This design was run with modified .lib files in place of the original ASAP7 PDK's. Gate delays, capacitances and power were changed (see the excerpt below), so these are not the results of the original ASAP7. The PDK's .lef, .gds and wire RC files are unchanged.

$ cat src/rtl/fpnew_sdotp_acc_sequencer.sv
// rtl/fpnew_sdotp_acc_sequencer.sv - issue sequencer that chains SDOTP ops through a running accumulator
module fpnew_sdotp_acc_sequencer #(
    parameter int LaneWidth = 64,
    parameter int LenWidth  = 8
) (
    input  logic                   clk_i,
    input  logic                   rst_i,
    input  logic                   job_valid_i,
    output logic                   job_ready_o,
    input  logic [LenWidth-1:0]    job_len_i,
    input  logic [LaneWidth-1:0]   job_acc_i,
    input  logic                   beat_valid_i,
    output logic                   beat_ready_o,
    input  logic [LaneWidth-1:0]   beat_a_i,
    input  logic [LaneWidth-1:0]   beat_b_i,
    input  logic                   flush_i,
    output logic                   dotp_valid_o,
    input  logic                   dotp_ready_i,
    output logic [3*LaneWidth-1:0] dotp_operands_o,
    input  logic                   dotp_valid_i,
    output logic                   dotp_ready_o,
    input  logic [LaneWidth-1:0]   dotp_result_i,
    input  logic [4:0]             dotp_status_i,
    output logic                   res_valid_o,
    input  logic                   res_ready_i,
    output logic [LaneWidth-1:0]   res_o,
    output logic [4:0]             status_o,
    output logic                   busy_o
);

    typedef enum logic [2:0] {
        ST_IDLE  = 3'd0,
        ST_ISSUE = 3'd1,
        ST_WAIT  = 3'd2,
        ST_DONE  = 3'd3,
        ST_DRAIN = 3'd4
    } state_e;

    state_e               state_q, state_d;
    logic [LaneWidth-1:0] acc_q;
    logic [LenWidth-1:0]  cnt_q;
    logic [4:0]           status_q;

    logic job_fire;
    logic issue_fire;
    logic result_take;

    // A flush in the same cycle blocks job acceptance and beat consumption.
    assign job_fire    = (state_q == ST_IDLE) && job_valid_i && !flush_i;
    assign issue_fire  = (state_q == ST_ISSUE) && beat_valid_i && dotp_ready_i && !flush_i;
    assign result_take = (state_q == ST_WAIT) && dotp_valid_i && !flush_i;

    assign dotp_operands_o = {acc_q, beat_b_i, beat_a_i};
    assign res_o           = acc_q;
    assign status_o        = status_q;
    assign busy_o          = (state_q != ST_IDLE);

    // Next-state and handshake outputs; flush has priority over every other transition.
    always_comb begin
        state_d      = state_q;
        job_ready_o  = 1'b0;
        beat_ready_o = 1'b0;
        dotp_valid_o = 1'b0;
        dotp_ready_o = 1'b0;
        res_valid_o  = 1'b0;
        case (state_q)
            ST_IDLE: begin
                job_ready_o = !flush_i;
                if (job_fire) begin
                    state_d = (job_len_i == '0) ? ST_DONE : ST_ISSUE;
                end
            end
            ST_ISSUE: begin
                dotp_valid_o = beat_valid_i && !flush_i;
                beat_ready_o = dotp_ready_i && !flush_i;
                if (flush_i) begin
                    state_d = ST_IDLE;
                end else if (issue_fire) begin
                    state_d = ST_WAIT;
                end
            end
            ST_WAIT: begin
                dotp_ready_o = 1'b1;
                if (flush_i) begin
                    // A result taken in the flush cycle leaves nothing to drain.
                    state_d = dotp_valid_i ? ST_IDLE : ST_DRAIN;
                end else if (dotp_valid_i) begin
                    state_d = (cnt_q != '0) ? ST_ISSUE : ST_DONE;
                end
            end
            ST_DRAIN: begin
                dotp_ready_o = 1'b1;
                if (dotp_valid_i) begin
                    state_d = ST_IDLE;
                end
            end
            ST_DONE: begin
                res_valid_o = !flush_i;
                if (flush_i || res_ready_i) begin
                    state_d = ST_IDLE;
                end
            end
            default: state_d = ST_IDLE;
        endcase
    end

    // State register plus accumulator, remaining-beat counter and sticky status.
    always_ff @(posedge clk_i) begin
        if (rst_i) begin
            state_q  <= ST_IDLE;
            acc_q    <= '0;
            cnt_q    <= '0;
            status_q <= '0;
        end else begin
            state_q <= state_d;
            if (job_fire) begin
                acc_q    <= job_acc_i;
                cnt_q    <= job_len_i;
                status_q <= '0;
            end
            if (issue_fire && (cnt_q != '0)) begin
                cnt_q <= cnt_q - LenWidth'(1);
            end
            if (result_take) begin
                acc_q    <= dotp_result_i;
                status_q <= status_q | dotp_status_i;
            end
        end
    end

    // The unit must only return results while one of ours is in flight.
    assert property (@(posedge clk_i) disable iff (rst_i)
        dotp_valid_i |-> ((state_q == ST_WAIT) || (state_q == ST_DRAIN)));

endmodule

$ cat config.mk
export PLATFORM = asap7
export DESIGN_NAME = fpnew_sdotp_acc_sequencer
export DESIGN_NICKNAME = d
export VERILOG_FILES = /design/src/rtl/fpnew_sdotp_acc_sequencer.sv
export SDC_FILE = /design/constraint.sdc
export NUM_CORES = 1
export LEC_CHECK = 0
export BUFFER_PORTS_ARGS = -buffer_cell BUFx4_ASAP7_75t_R
export CAP_MARGIN = 15
export CORE_AREA = 1.5 1.5 17.2 17.4
export CORNER = TC
export CTS_BUF_LIST = BUFx4_ASAP7_75t_R BUFx8_ASAP7_75t_R BUFx16f_ASAP7_75t_R
export CTS_CLUSTER_DIAMETER = 20
export DETAILED_ROUTE_END_ITERATION = 12
export DIE_AREA = 0 0 18.7 18.9
export PLACE_DENSITY = 0.69
export REMOVE_ABC_BUFFERS = 1
export SETUP_SLACK_MARGIN = 30.0
export SYNTH_ARGS = -nofsm -noshare
export SYNTH_HDL_FRONTEND = slang
export SYNTH_SLANG_ARGS = --single-unit
export TC_NLDM_LIB_FILES = /design/modified/asap7sc7p5t_AO_RVT_TT_nldm_211120.lib /design/modified/asap7sc7p5t_INVBUF_RVT_TT_nldm_220122.lib /design/modified/asap7sc7p5t_OA_RVT_TT_nldm_211120.lib /design/modified/asap7sc7p5t_SIMPLE_RVT_TT_nldm_211120.lib /design/modified/asap7sc7p5t_SEQ_RVT_TT_nldm_220123.lib
$ cat constraint.sdc
# times in ps, capacitances in fF
create_clock -name clk_i -period 965 [get_ports clk_i]
set_input_delay 48.25 -clock clk_i [delete_from_list [all_inputs] [get_ports clk_i]]
set_output_delay 48.25 -clock clk_i [all_outputs]
set_load 1 [all_outputs]
$ cat asap7_excerpts/config.mk
# From asap7/config.mk (excerpt)
# The design's config.mk overrides what is set with ?=.
export DONT_USE_CELLS          = *x1p*_ASAP7* *xp*_ASAP7*
export DONT_USE_CELLS          += SDF* ICG*
export IO_PLACER_H             ?= M4
export IO_PLACER_V             ?= M5
export MIN_ROUTING_LAYER       ?= M2
export MIN_CLK_ROUTING_LAYER   ?= M4
export MAX_ROUTING_LAYER       ?= M7
$ cat asap7_excerpts/tech.lef
# From asap7/lef/asap7_tech_1x_201209.lef (excerpt)
LAYER M2
  TYPE ROUTING ;
  DIRECTION HORIZONTAL ;
  WIDTH 0.018 ;
  PITCH 0.045 0.036 ;
END M2
LAYER M3
  TYPE ROUTING ;
  DIRECTION VERTICAL ;
  PITCH 0.036 ;
  WIDTH 0.018 ;
END M3
LAYER M4
  TYPE ROUTING ;
  DIRECTION HORIZONTAL ;
  PITCH 0.048 ;
  WIDTH 0.024 ;
END M4
LAYER M5
  TYPE ROUTING ;
  DIRECTION VERTICAL ;
  PITCH 0.048 ;
  WIDTH 0.024 ;
END M5
LAYER M6
  TYPE ROUTING ;
  DIRECTION HORIZONTAL ;
  PITCH 0.064 ;
  WIDTH 0.032 ;
END M6
LAYER M7
  TYPE ROUTING ;
  DIRECTION VERTICAL ;
  PITCH 0.064 ;
  WIDTH 0.032 ;
  TYPE ROUTING ;
  DIRECTION VERTICAL ;
END M7
# From asap7/lef/asap7sc7p5t_28_R_1x_220121a.lef (excerpt)
SITE asap7sc7p5t
  CLASS CORE ;
  SIZE 0.054 BY 0.270 ;
END asap7sc7p5t
$ cat asap7_excerpts/setRC.tcl
# From asap7/setRC.tcl (excerpt)
# Resistance in kohm and capacitance in fF, per um of wire. Final timing uses extracted values instead.
set_layer_rc -layer M2 -resistance 4.62311E-02 -capacitance 1.84542E-01
set_layer_rc -layer M3 -resistance 3.63251E-02 -capacitance 1.53955E-01
set_layer_rc -layer M4 -resistance 2.03083E-02 -capacitance 1.89434E-01
set_layer_rc -layer M5 -resistance 1.93005E-02 -capacitance 1.71593E-01
set_layer_rc -layer M6 -resistance 1.18619E-02 -capacitance 1.76146E-01
set_layer_rc -layer M7 -resistance 1.25311E-02 -capacitance 1.47030E-01
set_wire_rc -signal -resistance 3.23151E-02 -capacitance 1.73323E-01
set_wire_rc -clock -resistance 5.13971E-02 -capacitance 1.44549E-01
$ cat asap7_excerpts/modified/cells.lib
/* modified .lib (not the original values) */
/* An excerpt, not the whole library; the values are the modified ones that the flow read. Cells:
   for some kinds of gate, the type with the most instances after synthesis (run 1). Some cells of
   the worst setup path after synthesis (run 1) are included. Delay tables are given for some arcs
   of that path, cut to the rows and columns near its slews and loads. Of an arc's conditions, only
   those that set its delay on the path are kept. The other tables are samples, cut to their first
   index points. All files have the units and conditions of the first. Other cells, attributes and
   tables are omitted. */
/* /design/modified/asap7sc7p5t_AO_RVT_TT_nldm_211120.lib (modified) */
library (asap7sc7p5t_AO_RVT_TT_nldm_211120) {
  delay_model : table_lookup;
  capacitive_load_unit (1,ff);
  leakage_power_unit : "1pW";
  time_unit : "1ps";
  voltage_unit : "1V";
  nom_voltage : 0.7;
  lu_table_template (delay_template_7x7_x1) {
    variable_1 : input_net_transition;
    variable_2 : total_output_net_capacitance;
  }
  cell (AO21x1_ASAP7_75t_R) {
    area : 0.08748;
    leakage_power () {
      value : 237.813;
    }
    pin (Y) {
      direction : output;
      function : "(A1 * A2) + (B)";
      max_capacitance : 46.08;
    }
    pin (A1) {
      direction : input;
      capacitance : 0.533784;
    }
    pin (A2) {
      direction : input;
      capacitance : 0.547219;
    }
    pin (B) {
      direction : input;
      capacitance : 0.547908;
    }
  }
  cell (AO22x1_ASAP7_75t_R) {
    area : 0.13122;
    pin (Y) {
      direction : output;
      function : "(A1 * A2) + (B1 * B2)";
      max_capacitance : 46.08;
      timing () {
        related_pin : "A2";
        timing_sense : positive_unate;
        timing_type : combinational;
        when : "(A1 * !B1 * B2)";
        cell_rise (delay_template_7x7_x1) {
          index_1 ("5, 10, 20");
          index_2 ("0.72, 1.44, 2.88");
          values ( \
            "31.9507, 37.3646, 46.8164", \
            "34.1904, 39.5953, 49.0465", \
            "39.1003, 44.4908, 53.9478" \
          );
        }
      }
    }
    pin (A1) {
      direction : input;
      capacitance : 0.358355;
    }
    pin (A2) {
      direction : input;
      capacitance : 0.392233;
    }
    pin (B1) {
      direction : input;
      capacitance : 0.381055;
    }
    pin (B2) {
      direction : input;
      capacitance : 0.406504;
    }
  }
}
/* /design/modified/asap7sc7p5t_INVBUF_RVT_TT_nldm_220122.lib (modified) */
library (asap7sc7p5t_INVBUF_RVT_TT_nldm_211120) {
  lu_table_template (delay_template_7x7_x1) {
    variable_1 : input_net_transition;
    variable_2 : total_output_net_capacitance;
  }
  power_lut_template (power_template_7x7_x1) {
    variable_1 : input_transition_time;
    variable_2 : total_output_net_capacitance;
  }
  cell (BUFx2_ASAP7_75t_R) {
    area : 0.0729;
    leakage_power () {
      value : 304.23;
    }
    pin (Y) {
      direction : output;
      function : "A";
      max_capacitance : 92.16;
      internal_power () {
        related_pin : "A";
        rise_power (power_template_7x7_x1) {
          index_1 ("5, 10, 20");
          index_2 ("1.44, 2.88, 5.76");
          values ( \
            "0.234621, 0.24584, 0.255972", \
            "0.2297, 0.239988, 0.251462", \
            "0.219457, 0.226025, 0.233392" \
          );
        }
      }
    }
    pin (A) {
      direction : input;
      capacitance : 0.443452;
    }
  }
  cell (BUFx3_ASAP7_75t_R) {
    area : 0.08748;
    pin (Y) {
      direction : output;
      function : "A";
      max_capacitance : 92.16;
      timing () {
        related_pin : "A";
        timing_sense : positive_unate;
        timing_type : combinational;
        cell_fall (delay_template_7x7_x1) {
          index_1 ("40, 80");
          index_2 ("5.76, 11.52");
          values ( \
            "55.4128, 66.1956", \
            "69.8629, 81.0146" \
          );
        }
      }
    }
    pin (A) {
      direction : input;
      capacitance : 0.52256;
    }
  }
  cell (BUFx6f_ASAP7_75t_R) {
    area : 0.1458;
    pin (Y) {
      direction : output;
      function : "A";
      max_capacitance : 184.32;
      timing () {
        related_pin : "A";
        timing_sense : positive_unate;
        timing_type : combinational;
        cell_rise (delay_template_7x7_x1) {
          index_1 ("20, 40, 80, 160");
          index_2 ("2.88, 5.76, 11.52");
          values ( \
            "31.7581, 35.6328, 42.4607", \
            "39.7836, 43.777, 50.6799", \
            "50.7268, 54.9076, 61.9306", \
            "65.0849, 69.7159, 77.0965" \
          );
        }
      }
    }
    pin (A) {
      direction : input;
      capacitance : 0.998382;
    }
  }
  cell (INVx1_ASAP7_75t_R) {
    area : 0.04374;
    leakage_power () {
      value : 139.664;
    }
    pin (Y) {
      direction : output;
      function : "!A";
      max_capacitance : 46.08;
      timing () {
        related_pin : "A";
        timing_sense : negative_unate;
        timing_type : combinational;
        cell_rise (delay_template_7x7_x1) {
          index_1 ("5, 10");
          index_2 ("0.72, 1.44");
          values ( \
            "10.1535, 14.4666", \
            "12.7881, 17.0754" \
          );
        }
      }
    }
    pin (A) {
      direction : input;
      capacitance : 0.743914;
    }
  }
}
/* /design/modified/asap7sc7p5t_OA_RVT_TT_nldm_211120.lib (modified) */
library (asap7sc7p5t_OA_RVT_TT_nldm_211120) {
  lu_table_template (delay_template_7x7_x1) {
    variable_1 : input_net_transition;
    variable_2 : total_output_net_capacitance;
  }
  power_lut_template (power_template_7x7_x1) {
    variable_1 : input_transition_time;
    variable_2 : total_output_net_capacitance;
  }
  cell (OA211x2_ASAP7_75t_R) {
    area : 0.11664;
    leakage_power () {
      value : 332.737;
    }
    pin (Y) {
      direction : output;
      function : "(A1 * B * C) + (A2 * B * C)";
      max_capacitance : 92.16;
      timing () {
        related_pin : "A1";
        timing_sense : positive_unate;
        timing_type : combinational;
        cell_rise (delay_template_7x7_x1) {
          index_1 ("5, 10");
          index_2 ("1.44, 2.88, 5.76");
          values ( \
            "48.9725, 56.7662, 69.7786", \
            "51.5955, 59.399, 72.396" \
          );
        }
      }
      internal_power () {
        related_pin : "C";
        when : "(!A1 * A2 * B)";
        rise_power (power_template_7x7_x1) {
          index_1 ("5, 10, 20");
          index_2 ("1.44, 2.88");
          values ( \
            "0.290097, 0.299626", \
            "0.287059, 0.296802", \
            "0.284895, 0.293891" \
          );
        }
      }
    }
    pin (A1) {
      direction : input;
      capacitance : 0.571068;
    }
    pin (A2) {
      direction : input;
      capacitance : 0.604782;
    }
    pin (B) {
      direction : input;
      capacitance : 0.46076;
    }
    pin (C) {
      direction : input;
      capacitance : 0.473211;
    }
  }
}
/* /design/modified/asap7sc7p5t_SIMPLE_RVT_TT_nldm_211120.lib (modified) */
library (asap7sc7p5t_SIMPLE_RVT_TT_nldm_211120) {
  lu_table_template (delay_template_7x7_x1) {
    variable_1 : input_net_transition;
    variable_2 : total_output_net_capacitance;
  }
  cell (AND2x2_ASAP7_75t_R) {
    area : 0.08748;
    leakage_power () {
      value : 402.924;
    }
    pin (Y) {
      direction : output;
      function : "(A * B)";
      max_capacitance : 92.16;
      timing () {
        related_pin : "B";
        timing_sense : positive_unate;
        timing_type : combinational;
        cell_rise (delay_template_7x7_x1) {
          index_1 ("10, 20");
          index_2 ("1.44, 2.88, 5.76");
          values ( \
            "39.9798, 46.8301, 58.744", \
            "45.7712, 52.5709, 64.5202" \
          );
        }
      }
    }
    pin (A) {
      direction : input;
      capacitance : 0.420494;
    }
    pin (B) {
      direction : input;
      capacitance : 0.4579;
    }
  }
  cell (NAND2x1_ASAP7_75t_R) {
    area : 0.08748;
    leakage_power () {
      value : 136.853;
    }
    pin (Y) {
      direction : output;
      function : "(!A) + (!B)";
      max_capacitance : 46.08;
      timing () {
        related_pin : "A";
        timing_sense : negative_unate;
        timing_type : combinational;
        cell_rise (delay_template_7x7_x1) {
          index_1 ("5, 10");
          index_2 ("0.72, 1.44");
          values ( \
            "12.245, 15.7427", \
            "14.2691, 17.8817" \
          );
        }
      }
    }
    pin (A) {
      direction : input;
      capacitance : 0.990183;
    }
    pin (B) {
      direction : input;
      capacitance : 0.990331;
    }
  }
  cell (NOR2x1_ASAP7_75t_R) {
    area : 0.08748;
    leakage_power () {
      value : 221.57;
    }
    pin (Y) {
      direction : output;
      function : "(!A * !B)";
      max_capacitance : 46.08;
    }
    pin (A) {
      direction : input;
      capacitance : 1.1816;
    }
    pin (B) {
      direction : input;
      capacitance : 1.20027;
    }
  }
  cell (NOR2x2_ASAP7_75t_R) {
    area : 0.1458;
    pin (Y) {
      direction : output;
      function : "(!A * !B)";
      max_capacitance : 92.16;
      timing () {
        related_pin : "B";
        timing_sense : negative_unate;
        timing_type : combinational;
        cell_rise (delay_template_7x7_x1) {
          index_1 ("20, 40, 80");
          index_2 ("2.88, 5.76");
          values ( \
            "30.419, 41.3966", \
            "38.9418, 53.1031", \
            "50.4097, 69.6707" \
          );
        }
      }
    }
    pin (A) {
      direction : input;
      capacitance : 2.27833;
    }
    pin (B) {
      direction : input;
      capacitance : 2.41998;
    }
  }
  cell (OR2x2_ASAP7_75t_R) {
    area : 0.08748;
    leakage_power () {
      value : 419.019;
    }
    pin (Y) {
      direction : output;
      function : "(A) + (B)";
      max_capacitance : 92.16;
    }
    pin (A) {
      direction : input;
      capacitance : 0.547254;
    }
    pin (B) {
      direction : input;
      capacitance : 0.562425;
    }
  }
  cell (OR4x2_ASAP7_75t_R) {
    area : 0.11664;
    pin (Y) {
      direction : output;
      function : "(A) + (B) + (C) + (D)";
      max_capacitance : 92.16;
      timing () {
        related_pin : "B";
        timing_sense : positive_unate;
        timing_type : combinational;
        cell_fall (delay_template_7x7_x1) {
          index_1 ("20, 40");
          index_2 ("2.88, 5.76");
          values ( \
            "89.8153, 102.853", \
            "98.0975, 111.19" \
          );
        }
      }
    }
    pin (A) {
      direction : input;
      capacitance : 0.641792;
    }
    pin (B) {
      direction : input;
      capacitance : 0.595703;
    }
    pin (C) {
      direction : input;
      capacitance : 0.59219;
    }
    pin (D) {
      direction : input;
      capacitance : 0.610997;
    }
  }
  cell (XOR2x2_ASAP7_75t_R) {
    area : 0.16038;
    leakage_power () {
      value : 308.691;
    }
    pin (Y) {
      direction : output;
      function : "(A * !B) + (!A * B)";
      max_capacitance : 92.16;
      timing () {
        related_pin : "A";
        timing_sense : positive_unate;
        timing_type : combinational;
        when : "!B";
        cell_rise (delay_template_7x7_x1) {
          index_1 ("5, 10");
          index_2 ("1.44, 2.88");
          values ( \
            "34.044, 39.8178", \
            "35.8269, 41.5966" \
          );
        }
      }
    }
    pin (A) {
      direction : input;
      capacitance : 1.11421;
    }
    pin (B) {
      direction : input;
      capacitance : 1.17616;
    }
  }
}
/* /design/modified/asap7sc7p5t_SEQ_RVT_TT_nldm_220123.lib (modified) */
library (asap7sc7p5t_SEQ_RVT_TT_nldm_220123) {
  lu_table_template (delay_template_7x7) {
    variable_1 : input_net_transition;
    variable_2 : total_output_net_capacitance;
  }
  power_lut_template (passive_power_template_7x1) {
    variable_1 : input_transition_time;
  }
  cell (DFFHQNx1_ASAP7_75t_R) {
    area : 0.2916;
    leakage_power () {
      value : 482.448;
    }
    pin (QN) {
      direction : output;
      function : "IQN";
      max_capacitance : 46.08;
      timing () {
        related_pin : "CLK";
        timing_sense : non_unate;
        timing_type : rising_edge;
        cell_fall (delay_template_7x7) {
          index_1 ("5, 10");
          index_2 ("1.44, 2.88, 5.76, 11.52");
          values ( \
            "71.387, 83.1123, 100.633, 129.724", \
            "73.8368, 85.5632, 103.085, 132.168" \
          );
        }
      }
    }
    pin (CLK) {
      direction : input;
      capacitance : 0.474736;
      internal_power () {
        when : "(!D * !QN)";
        fall_power (passive_power_template_7x1) {
          index_1 ("5, 10, 20");
          values ( \
            "0.631221, 0.627446, 0.620957" \
          );
        }
      }
    }
    pin (D) {
      direction : input;
      capacitance : 0.558822;
    }
    ff (IQN,IQNN) {
      clocked_on : "CLK";
      next_state : "!D";
    }
  }
}
Results with the modified .lib:
# [Word-level counts from Yosys, hierarchy flattened]
# Cells that the tools add are included.
[word_totals] ff_bits=80 inputBits=277 output_inout_bits=267 wordCells=57
[classes] n_addsub=1 eq_ne=9 n_mux=22 bitwise=1 reduce_logical=20
[ops] cell="2-to-1 mux 64 bit" count=2
[ops] cell="2-to-1 mux 3 bit" count=8
[ops] cell="2-to-1 mux 8 bit" count=2
[ops] cell="case mux 3 bit (5 select lines)" count=1
[ops] cell="logical AND 1 bit" count=10
[ops] cell="2-to-1 mux 5 bit" count=2
[ops] cell="logical NOT 8 bit" count=1
[ops] cell="nonzero test 8 bit" count=1
[ops] cell="subtractor 8 x 1 -> 8 bit, second input constant" count=1
[ops] cell="equality test 3 x 2 -> 1 bit, second input constant" count=2
[ops] cell="!= test 2 bit, second input constant" count=3
[ops] cell="!= test 3 bit, second input constant" count=2
[ops] cell="2-to-1 mux 1 bit" count=5
[ops] cell="bitwise OR 5 bit" count=1
[ops] cell="AND reduction 5 bit" count=1
[ops] cell="2-to-1 mux 2 bit" count=2
[ops] cell="nonzero test 2 bit" count=2
[ops] cell="equality test 3 x 1 -> 1 bit, second input constant" count=1
[ops] cell="equality test 3 bit, second input constant" count=1
[ops] cell="logical NOT 3 bit" count=1
[ops] cell="nonzero test 3 bit" count=1
[ops] cell="OR reduction 2 bit" count=1
[ops] cell="logical NOT 1 bit" count=1
[ops] cell="logical OR 1 bit" count=1

# [Depth between registers and ports, before layout]
# Gate-level depths: netlist (run 1).
[depth] ltp_word=7 depth_mapped=9 mapped_depth_nobuf=5

# [Least setup slack after synthesis (run 1)]
# Ideal clock, no wire load.
[synth_path] path_type="reg-to-reg" start="reg state_q[1]" end="reg status_q[0] (netlist: status_o[0])" setup_time_ps=29.8 arrival_time_ps=444.0 required_time_ps=935.2 setup_slack_ps=491.2 stages_incl_launch_ff=8 n_path_buf=3 period_less_slack_ps=473.8 cell_sequence="DFFHQNx1 BUFx3 OR4x2 NOR2x2 BUFx6f BUFx6f AO22x1 AND2x2"
[synth_between] elab_chain_len=4 word_cells_on_any_way=8 cone_classes="eq/ne: 1; mux: 1; reduce/logical: 6"
[synth_rtl] element="start, declared" line="39" source="state_e state_q, state_d;"
[synth_rtl] element="start signal, assigned" line="115" source="state_q <= state_d;"
[synth_rtl] element="equality test 3 x 2 -> 1 bit or logical NOT 3 bit (tied branches)" line="51, 49"
[synth_rtl] element="logical AND 1 bit, on equally long branches (2 in a row)" line="51, 49"
[synth_rtl] element="2-to-1 mux 5 bit or nonzero test 2 bit (tied branches)"
[synth_rtl] element="end signal, assigned" line="126" source="status_q <= status_q | dotp_status_i;"
[synth_rtl] element="end, declared" line="42" source="logic [4:0] status_q;"
# Several ways; a longest one is shown, not always the timed one.
# A chain may end at the register's enable or synchronous reset.

# [Worst setup path in the final report (run 1)]
[layout_path] start="reg state_q[0]" end="reg acc_q[33] (netlist: res_o[33])"
[layout_between] elab_chain_len=4 word_cells_on_any_way=8 cone_classes="eq/ne: 1; mux: 1; reduce/logical: 6"
[layout_rtl] element="equality test 3 x 2 -> 1 bit or logical NOT 3 bit (tied branches)" line="51, 49"
[layout_rtl] element="logical AND 1 bit, on equally long branches (2 in a row)" line="51, 49"
[layout_rtl] element="2-to-1 mux 64 bit or nonzero test 2 bit (tied branches)"
[layout_rtl] element="end signal, assigned" line="117" source="acc_q <= job_acc_i;"
[layout_rtl] element="end signal, assigned" line="125" source="acc_q <= dotp_result_i;"
[layout_rtl] element="end, declared" line="40" source="logic [LaneWidth-1:0] acc_q;"
# Several ways; a longest one is shown, not always the timed one.

# [Cells and area after synthesis (run 1), for the excerpt's cell types]
[synth_cells_by_type] lib_cell="BUFx2" count=210 area_um2=15.309
[synth_cells_by_type] lib_cell="DFFHQNx1" count=80 area_um2=23.328
[synth_cells_by_type] lib_cell="INVx1" count=76 area_um2=3.324
[synth_cells_by_type] lib_cell="NAND2x1" count=75 area_um2=6.561
[synth_cells_by_type] lib_cell="AO21x1" count=70 area_um2=6.124
[synth_cells_by_type] lib_cell="OA211x2" count=65 area_um2=7.582
[synth_cells_by_type] lib_cell="OR2x2" count=65 area_um2=5.686
[synth_cells_by_type] lib_cell="BUFx6f" count=17 area_um2=2.479
[synth_cells_by_type] lib_cell="BUFx3" count=9 area_um2=0.787
[synth_cells_by_type] lib_cell="AND2x2" count=8 area_um2=0.700
[synth_cells_by_type] lib_cell="AO22x1" count=6 area_um2=0.787
[synth_cells_by_type] lib_cell="NOR2x1" count=5 area_um2=0.437
[synth_cells_by_type] lib_cell="XOR2x2" count=2 area_um2=0.321
[synth_cells_by_type] lib_cell="NOR2x2" count=1 area_um2=0.146
[synth_cells_by_type] lib_cell="OR4x2" count=1 area_um2=0.117
[synth_cells_by_type] lib_cell="other types (17)" count=49 area_um2=5.599
[synth_cells_by_type] lib_cell="all cells" count=739 area_um2=79.286

# [Cell delays on the worst setup path before layout (run 1)]
# Ideal clock, no wire load.
[synth_launch] path_type="reg-to-reg" launch_clk_at_ps=0.0
[synth_arcs] lib_cell="DFFHQNx1" pins="CLK->QN" edges="rise->fall" input_slew_ps=0.0 load_cap_fF=3.01 cell_delay_ps=81.4
[synth_arcs] lib_cell="BUFx3" pins="A->Y" edges="fall->fall" input_slew_ps=50.4 load_cap_fF=6.56 cell_delay_ps=60.7
[synth_arcs] lib_cell="OR4x2" pins="B->Y" edges="fall->fall" input_slew_ps=32.8 load_cap_fF=4.01 cell_delay_ps=100.3
[synth_arcs] lib_cell="NOR2x2" pins="B->Y" edges="fall->rise" input_slew_ps=46.7 load_cap_fF=3.21 cell_delay_ps=42.6
[synth_arcs] lib_cell="BUFx6f" pins="A->Y" edges="rise->rise" input_slew_ps=53.0 load_cap_fF=5.87 cell_delay_ps=47.5
[synth_arcs] lib_cell="BUFx6f" pins="A->Y" edges="rise->rise" input_slew_ps=23.0 load_cap_fF=4.65 cell_delay_ps=35.4
[synth_arcs] lib_cell="AO22x1" pins="A2->Y" edges="rise->rise" input_slew_ps=18.5 load_cap_fF=0.46 cell_delay_ps=36.4
[synth_arcs] lib_cell="AND2x2" pins="B->Y" edges="rise->rise" input_slew_ps=16.7 load_cap_fF=0.56 cell_delay_ps=39.7
[synth_path_end] arrival_time_ps=444.0 required_time_ps=935.2 setup_slack_ps=491.2

Results with the modified .lib:
==> results of run 1 <==
## placed cells by master (no fill, tap or decap), types with 2 or more instances in the layout
cell	netlist	layout
AO21x1	70	70
AND4x2	2	2
AND4x1	6	6
BUFx2	210	9
OA21x2	8	8
NOR2x1	5	5
AO32x1	2	2
AND3x1	7	7
INVx1	76	76
OR3x1	4	4
BUFx4	0	296
XOR2x2	2	2
INVx2	1	4
DFFHQNx1	80	80
OR4x1	4	4
AND2x2	8	8
AND5x1	2	2
BUFx16f	0	2
BUFx3	9	3
OR2x2	65	65
AOI21x1	3	3
OA211x2	65	65
NAND2x1	75	75
AOI211x1	3	3
BUFx6f	17	2
AO22x1	6	6
## where the power goes
part / internal (mW) / switching (mW) / total, mW
Combinational: 0.213 / 0.103 / 0.316
Sequential: 0.151 / 0.0214 / 0.172
Clock: 0.0423 / 0.0350 / 0.0773
## worst paths after layout
kind / from / to / slack (ps) / cells after the start
max: state_q[0]$_SDFFE_PP0P_ / res_o[33]$_SDFFE_PP0P_ / 263 / 5
min: rst_i / cnt_q[4]$_SDFFE_PP0P_ / 7 / 3
max reg2reg: state_q[0]$_SDFFE_PP0P_ / res_o[33]$_SDFFE_PP0P_ / 263 / 5
min reg2reg: cnt_q[4]$_SDFFE_PP0P_ / cnt_q[4]$_SDFFE_PP0P_ / 121 / 2
## what timing repair did
item                                   4_1_cts  5_1_grt
setup buffers                                0        0
endpoints found under the hold margin        4        7
hold buffers                                 2        7
## per-stage QoR
stage	cell area, um^2	power (mW)	setup TNS [ps]	cells
finish	96.1	0.566	0	932
global route	96.1	0.583	0	932
CTS	95.6	0.566	0	925
detailed placement	93.7	0.492	0	909
global placement	93.7	0.491	0	909
floorplan	60.5	0.411	-26347	501
## final cells by class
class	count	area, um^2
clock buffer	11	1.56
clock inverter	3	0.160
fill	1236	149
inverter	77	3.40
multi-input combinational	344	33.8
sequential	80	23.3
tap	116	3.38
timing repair buffer	301	30.5
## flip-flops by register name, indices dropped and copies added, names as in the netlist
signal,flops
cnt_q,8
res_o,64
state_q,3
status_o,5
## per-layer routing
| metal | vias up | part of all wire (%) | track usage (%) | routed length (um) |
|---|---|---|---|---|
| M4 | 335 | 36 | 30.0 | 1710 |
| M2 | 3051 | 20 | 18.5 | 961 |
| M5 | 52 | 24 | 21.8 | 1140 |
| M6 | 4 | 3.2 | 4.73 | 151 |
| M3 | 612 | 17 | 10.8 | 788 |
| M7 | - | 0 | 0 | 0 |
| M1 | 2336 | - | - | - |
## worst max-delay path, cell delays in order, from the launching register on
cell	delay [ps]
DFFHQNx1	154
INVx1	33
OR4x2	109
OR2x2	156
BUFx3	127
OA211x2	104
## logic make-up after synthesis
| group | synth area share, % |
|---|---|
| AOI/OAI and AO/OA | 21.3 |
| xor gates and xnor gates | 0.405 |
| buffers and inverters | 28.0 |
| DFF | 29.4 |
| and+or+nand+nor | 20.9 |
==> out/metrics.cfg, run 1 <==
[run_status]
outcome=finished, final reports clean

[place]
dpl.hpwl_mm=4.21
dpl_worst_slack_ps=284
port-buffer-count=287
place.gp.congestion=0.598

[finish]
fin_nets=1090
syn_to_final_growth_pct=21.2
finish.utilization_pct=39.2
diodes=0
drive_above_1_share_pct=57.6

[synthesis]
ys_seq_elements=80
synth.avg_cell_area_um2=0.107
ys.flop_type=DFFHQNx1
yosysTopAreaCellShare_pct=29.4
async_flop_share_pct=0
synth-seq-area-share_pct=29.4
synth.cell_area_um2=79.3
synthCells=739
synth_top_cell_by_area=DFFHQNx1
synth.most_common_cell=BUFx2
synth.area.top_cells=DFFHQNx1, BUFx2, OA211x2, NAND2x1, AO21x1
synthDistinctLibCells=32
yosys_warnings=1
synth_common_cells=BUFx2, DFFHQNx1, INVx1

[timing]
period_share_pct=72.7
timing.final.crit_period_ps=702
slew_headroom_pct=15.2
final.setup_skew_ps=6.36
fin_ws_ps=263
hold-worst-slack_ps=7.46
maxSlewViolCount=0
rsz0062_at_grt=false
fmax_mhz=1430
final-setup-viol-count=0
hold_viol=0
worst_pin_slew_ps=271

[setup_path]
required_ps=1068
cp-start-kind=flop
critical_path_class=reg -> reg
end_kind=flop
cp_data_arrival_time_ps=805
crit_fanout=37

[global_route]
grt_pass1_vias=5840
grt_usage_pct=15.5
grt_overflow_total=0
grt_first_pass_wirelength_mm=5.86
grt_start_max_net_pins=88

[floorplanning]
ios=544
die_w_um=18.7
dieArea_um2=353
fp-row-count=58
initial_core_util_pct=32.3
die_h_um=18.9
core_um2=245

[drt]
wl_per_cell_um=5.10
ant_nets=0
wirelength_mm=4.75
drt-pass1-iter-count=4
first_iter_violations=129
vias=6390
drc=0
vias_per_cell=6.86

[cts]
htree_levels=3
clockBufferDepth=2
clock-sinks=80
numCtsBuffers=9
cts_tree=built
cts_resized=0
cts-root-buf=BUFx4
clk_latency_ps=108
clk_pin_slew_ps=39

[pwr]
p_per_area_mw_per_mm2=5890
leakagePower_nw=222
vdd_drop_max_uv=1460

[min_path]
hold_path.class=in -> reg

[run]
maxCapViolCount=0

Power figures use the tool's default switching activity.
==> inputs of run 2 (changes only) <==
CORE_AREA = 1.5 1.5 17.3 17.5   (was 1.5 1.5 17.2 17.4)
DIE_AREA = 0 0 18.8 19   (was 0 0 18.7 18.9)
PLACE_DENSITY = 0.68   (was 0.69)
clock period = 650 ps   (was 965 ps; I/O delays follow)
Results with the modified .lib:
==> out/metrics.cfg, run 2 (synthesis results as in run 1) <==
[cts]
numCtsBuffers=9
clk_pin_slew_ps=40
clock-sinks=80
htree_levels=3
cts_setup_buffers=0
cts_resized=0
clk_latency_ps=111
cts_tree=built
clockBufferDepth=2
cts-root-buf=BUFx4

[pwr]
vdd_drop_max_uv=2210
internal_power_mw=0.600
pwr-share-seq_pct=30.2
swShare_pct=28.8
combinationalPowerShare_pct=56.8
switchingPower_mw=0.242
leakagePower_nw=234
clkPwrFrac_pct=12.9
p_per_area_mw_per_mm2=8300

[global_route]
grt_start_max_net_pins=59
grt_first_pass_wirelength_mm=5.97
grt_overflow_total=0
grt_usage_pct=15.5
grt_pass1_vias=6147

[finish]
final_common_cell=BUFx4
fin_nets=1162
regArea_um2=23.3
final_cell_mix=BUFx4, DFFHQNx1, INVx1, NAND2x1, BUFx2
finish.utilization_pct=41.1
diodes=0
fin_area_um2=101
stdcell_count=1006
multi_input_area_um2=33.8
drive_above_1_share_pct=61.0
largest_reg_flops=64
num-fill-cells=1190
syn_to_final_growth_pct=27.9

[min_path]
hold_end=status_o[3]$_SDFFE_PP0P_
hold_path.class=in -> reg
whs_path_depth=3
hold_start=dotp_status_i[3]

[setup_path]
required_ps=757
cp_data_arrival_time_ps=677
reg2reg_from=state_q[2]$_SDFFE_PP0P_
critical_path_class=reg -> reg
timing.rr.end=res_o[55]$_SDFFE_PP0P_
rrSetupSlack_ps=80
end_kind=flop
r2r_cells=6
cp-start-kind=flop
crit_fanout=56

[run]
maxCapViolCount=0

[drt]
wl_per_cell_um=4.78
drt-pass1-iter-count=4
wl_m2_um=933
wl_m4_mm=1.76
first_iter_violations=135
ant_nets=0
wirelength_mm=4.81
drc=0
vias=6689
vias_per_cell=6.65
m3_length_um=870

[run_status]
outcome=finished, final reports clean

[floorplanning]
dieArea_um2=357
core_um2=247
die_w_um=18.8
initial_core_util_pct=32.1
ios=544
fp-row-count=58
die_h_um=19

[timing]
maxSlewViolCount=0
fin_ws_ps=79.6
worst_pin_slew_ps=182
fin_setup_tns_ps=0
final-setup-viol-count=0
fmax_mhz=1750
rsz0062_at_grt=false
slew_headroom_pct=43.2
final.setup_skew_ps=7.34
period_share_pct=87.8
timing.final.crit_period_ps=570
hold_viol=0

[place]
place_inst=915
place.gp.congestion=0.593
port-buffer-count=287
place_area_um2=94.3
dpl.hpwl_mm=4.25
dpl_worst_slack_ps=105

run 2: per-stage QoR:
stage / power [mW] / hold slack [ps]
after floorplan: 0.610 / 26.0
after global placement: 0.729 / 65.0
after detailed placement: 0.730 / 65.0
after CTS: 0.845 / 0.622
after global routing: 0.870 / 0.283
final: 0.842 / 3.98
run 2: cell type report:
class | instances | share of cell area, %
Multi-Input combinational cell | 344 | 33.3
Clock inverter | 5 | 0.302
Inverter | 77 | 3.35
Tap cell | 116 | 3.34
Clock buffer | 11 | 1.32
Timing Repair Buffer | 373 | 35.4
Sequential cell | 80 | 23.0
run 2: worst max-delay path by stage:
stage	from	to	cells past startpoint
after floorplan	state_q[0]$_SDFFE_PP0P_	cnt_q[0]$_SDFFE_PP0P_	5
after global placement	state_q[1]$_SDFFE_PP0P_	cnt_q[0]$_SDFFE_PP0P_	6
after detailed placement	state_q[2]$_SDFFE_PP0P_	res_o[28]$_SDFFE_PP0P_	6
after CTS	state_q[2]$_SDFFE_PP0P_	res_o[41]$_SDFFE_PP0P_	6
after global routing	state_q[1]$_SDFFE_PP0P_	res_o[41]$_SDFFE_PP0P_	6
final	state_q[2]$_SDFFE_PP0P_	res_o[55]$_SDFFE_PP0P_	6
run 2: worst max-delay path: stages (launching register included):
cell and delay, ps:
DFFHQNx1 144, NAND3x2 38, OR3x1 80, BUFx6f 73
OR2x2 90, AO21x1 35, OA211x2 70
run 2: what timing repair did:
action / 4_1_cts / 5_1_grt
hold buffers: 73 / 2
hold endpoints to repair: 73 / 2
setup endpoints to repair: 0 / 0
run 2: power by group through the flow:
stage / sequential, mW / combinational [mW] / clock, mW
2_1_floorplan: 0.261 / 0.349 / 0
3_3_place_gp: 0.263 / 0.467 / 0
3_5_place_dp: 0.262 / 0.468 / 0
4_1_cts: 0.254 / 0.480 / 0.110
5_1_grt: 0.257 / 0.499 / 0.114
6_report: 0.255 / 0.479 / 0.109
run 2: layer usage:
layer,part of all wire (%),GRT usage [%]
M2,19,18.3
M3,18,11.9
M4,36,30.3
M5,23,20.6
M6,2.8,4.30
M7,0,0
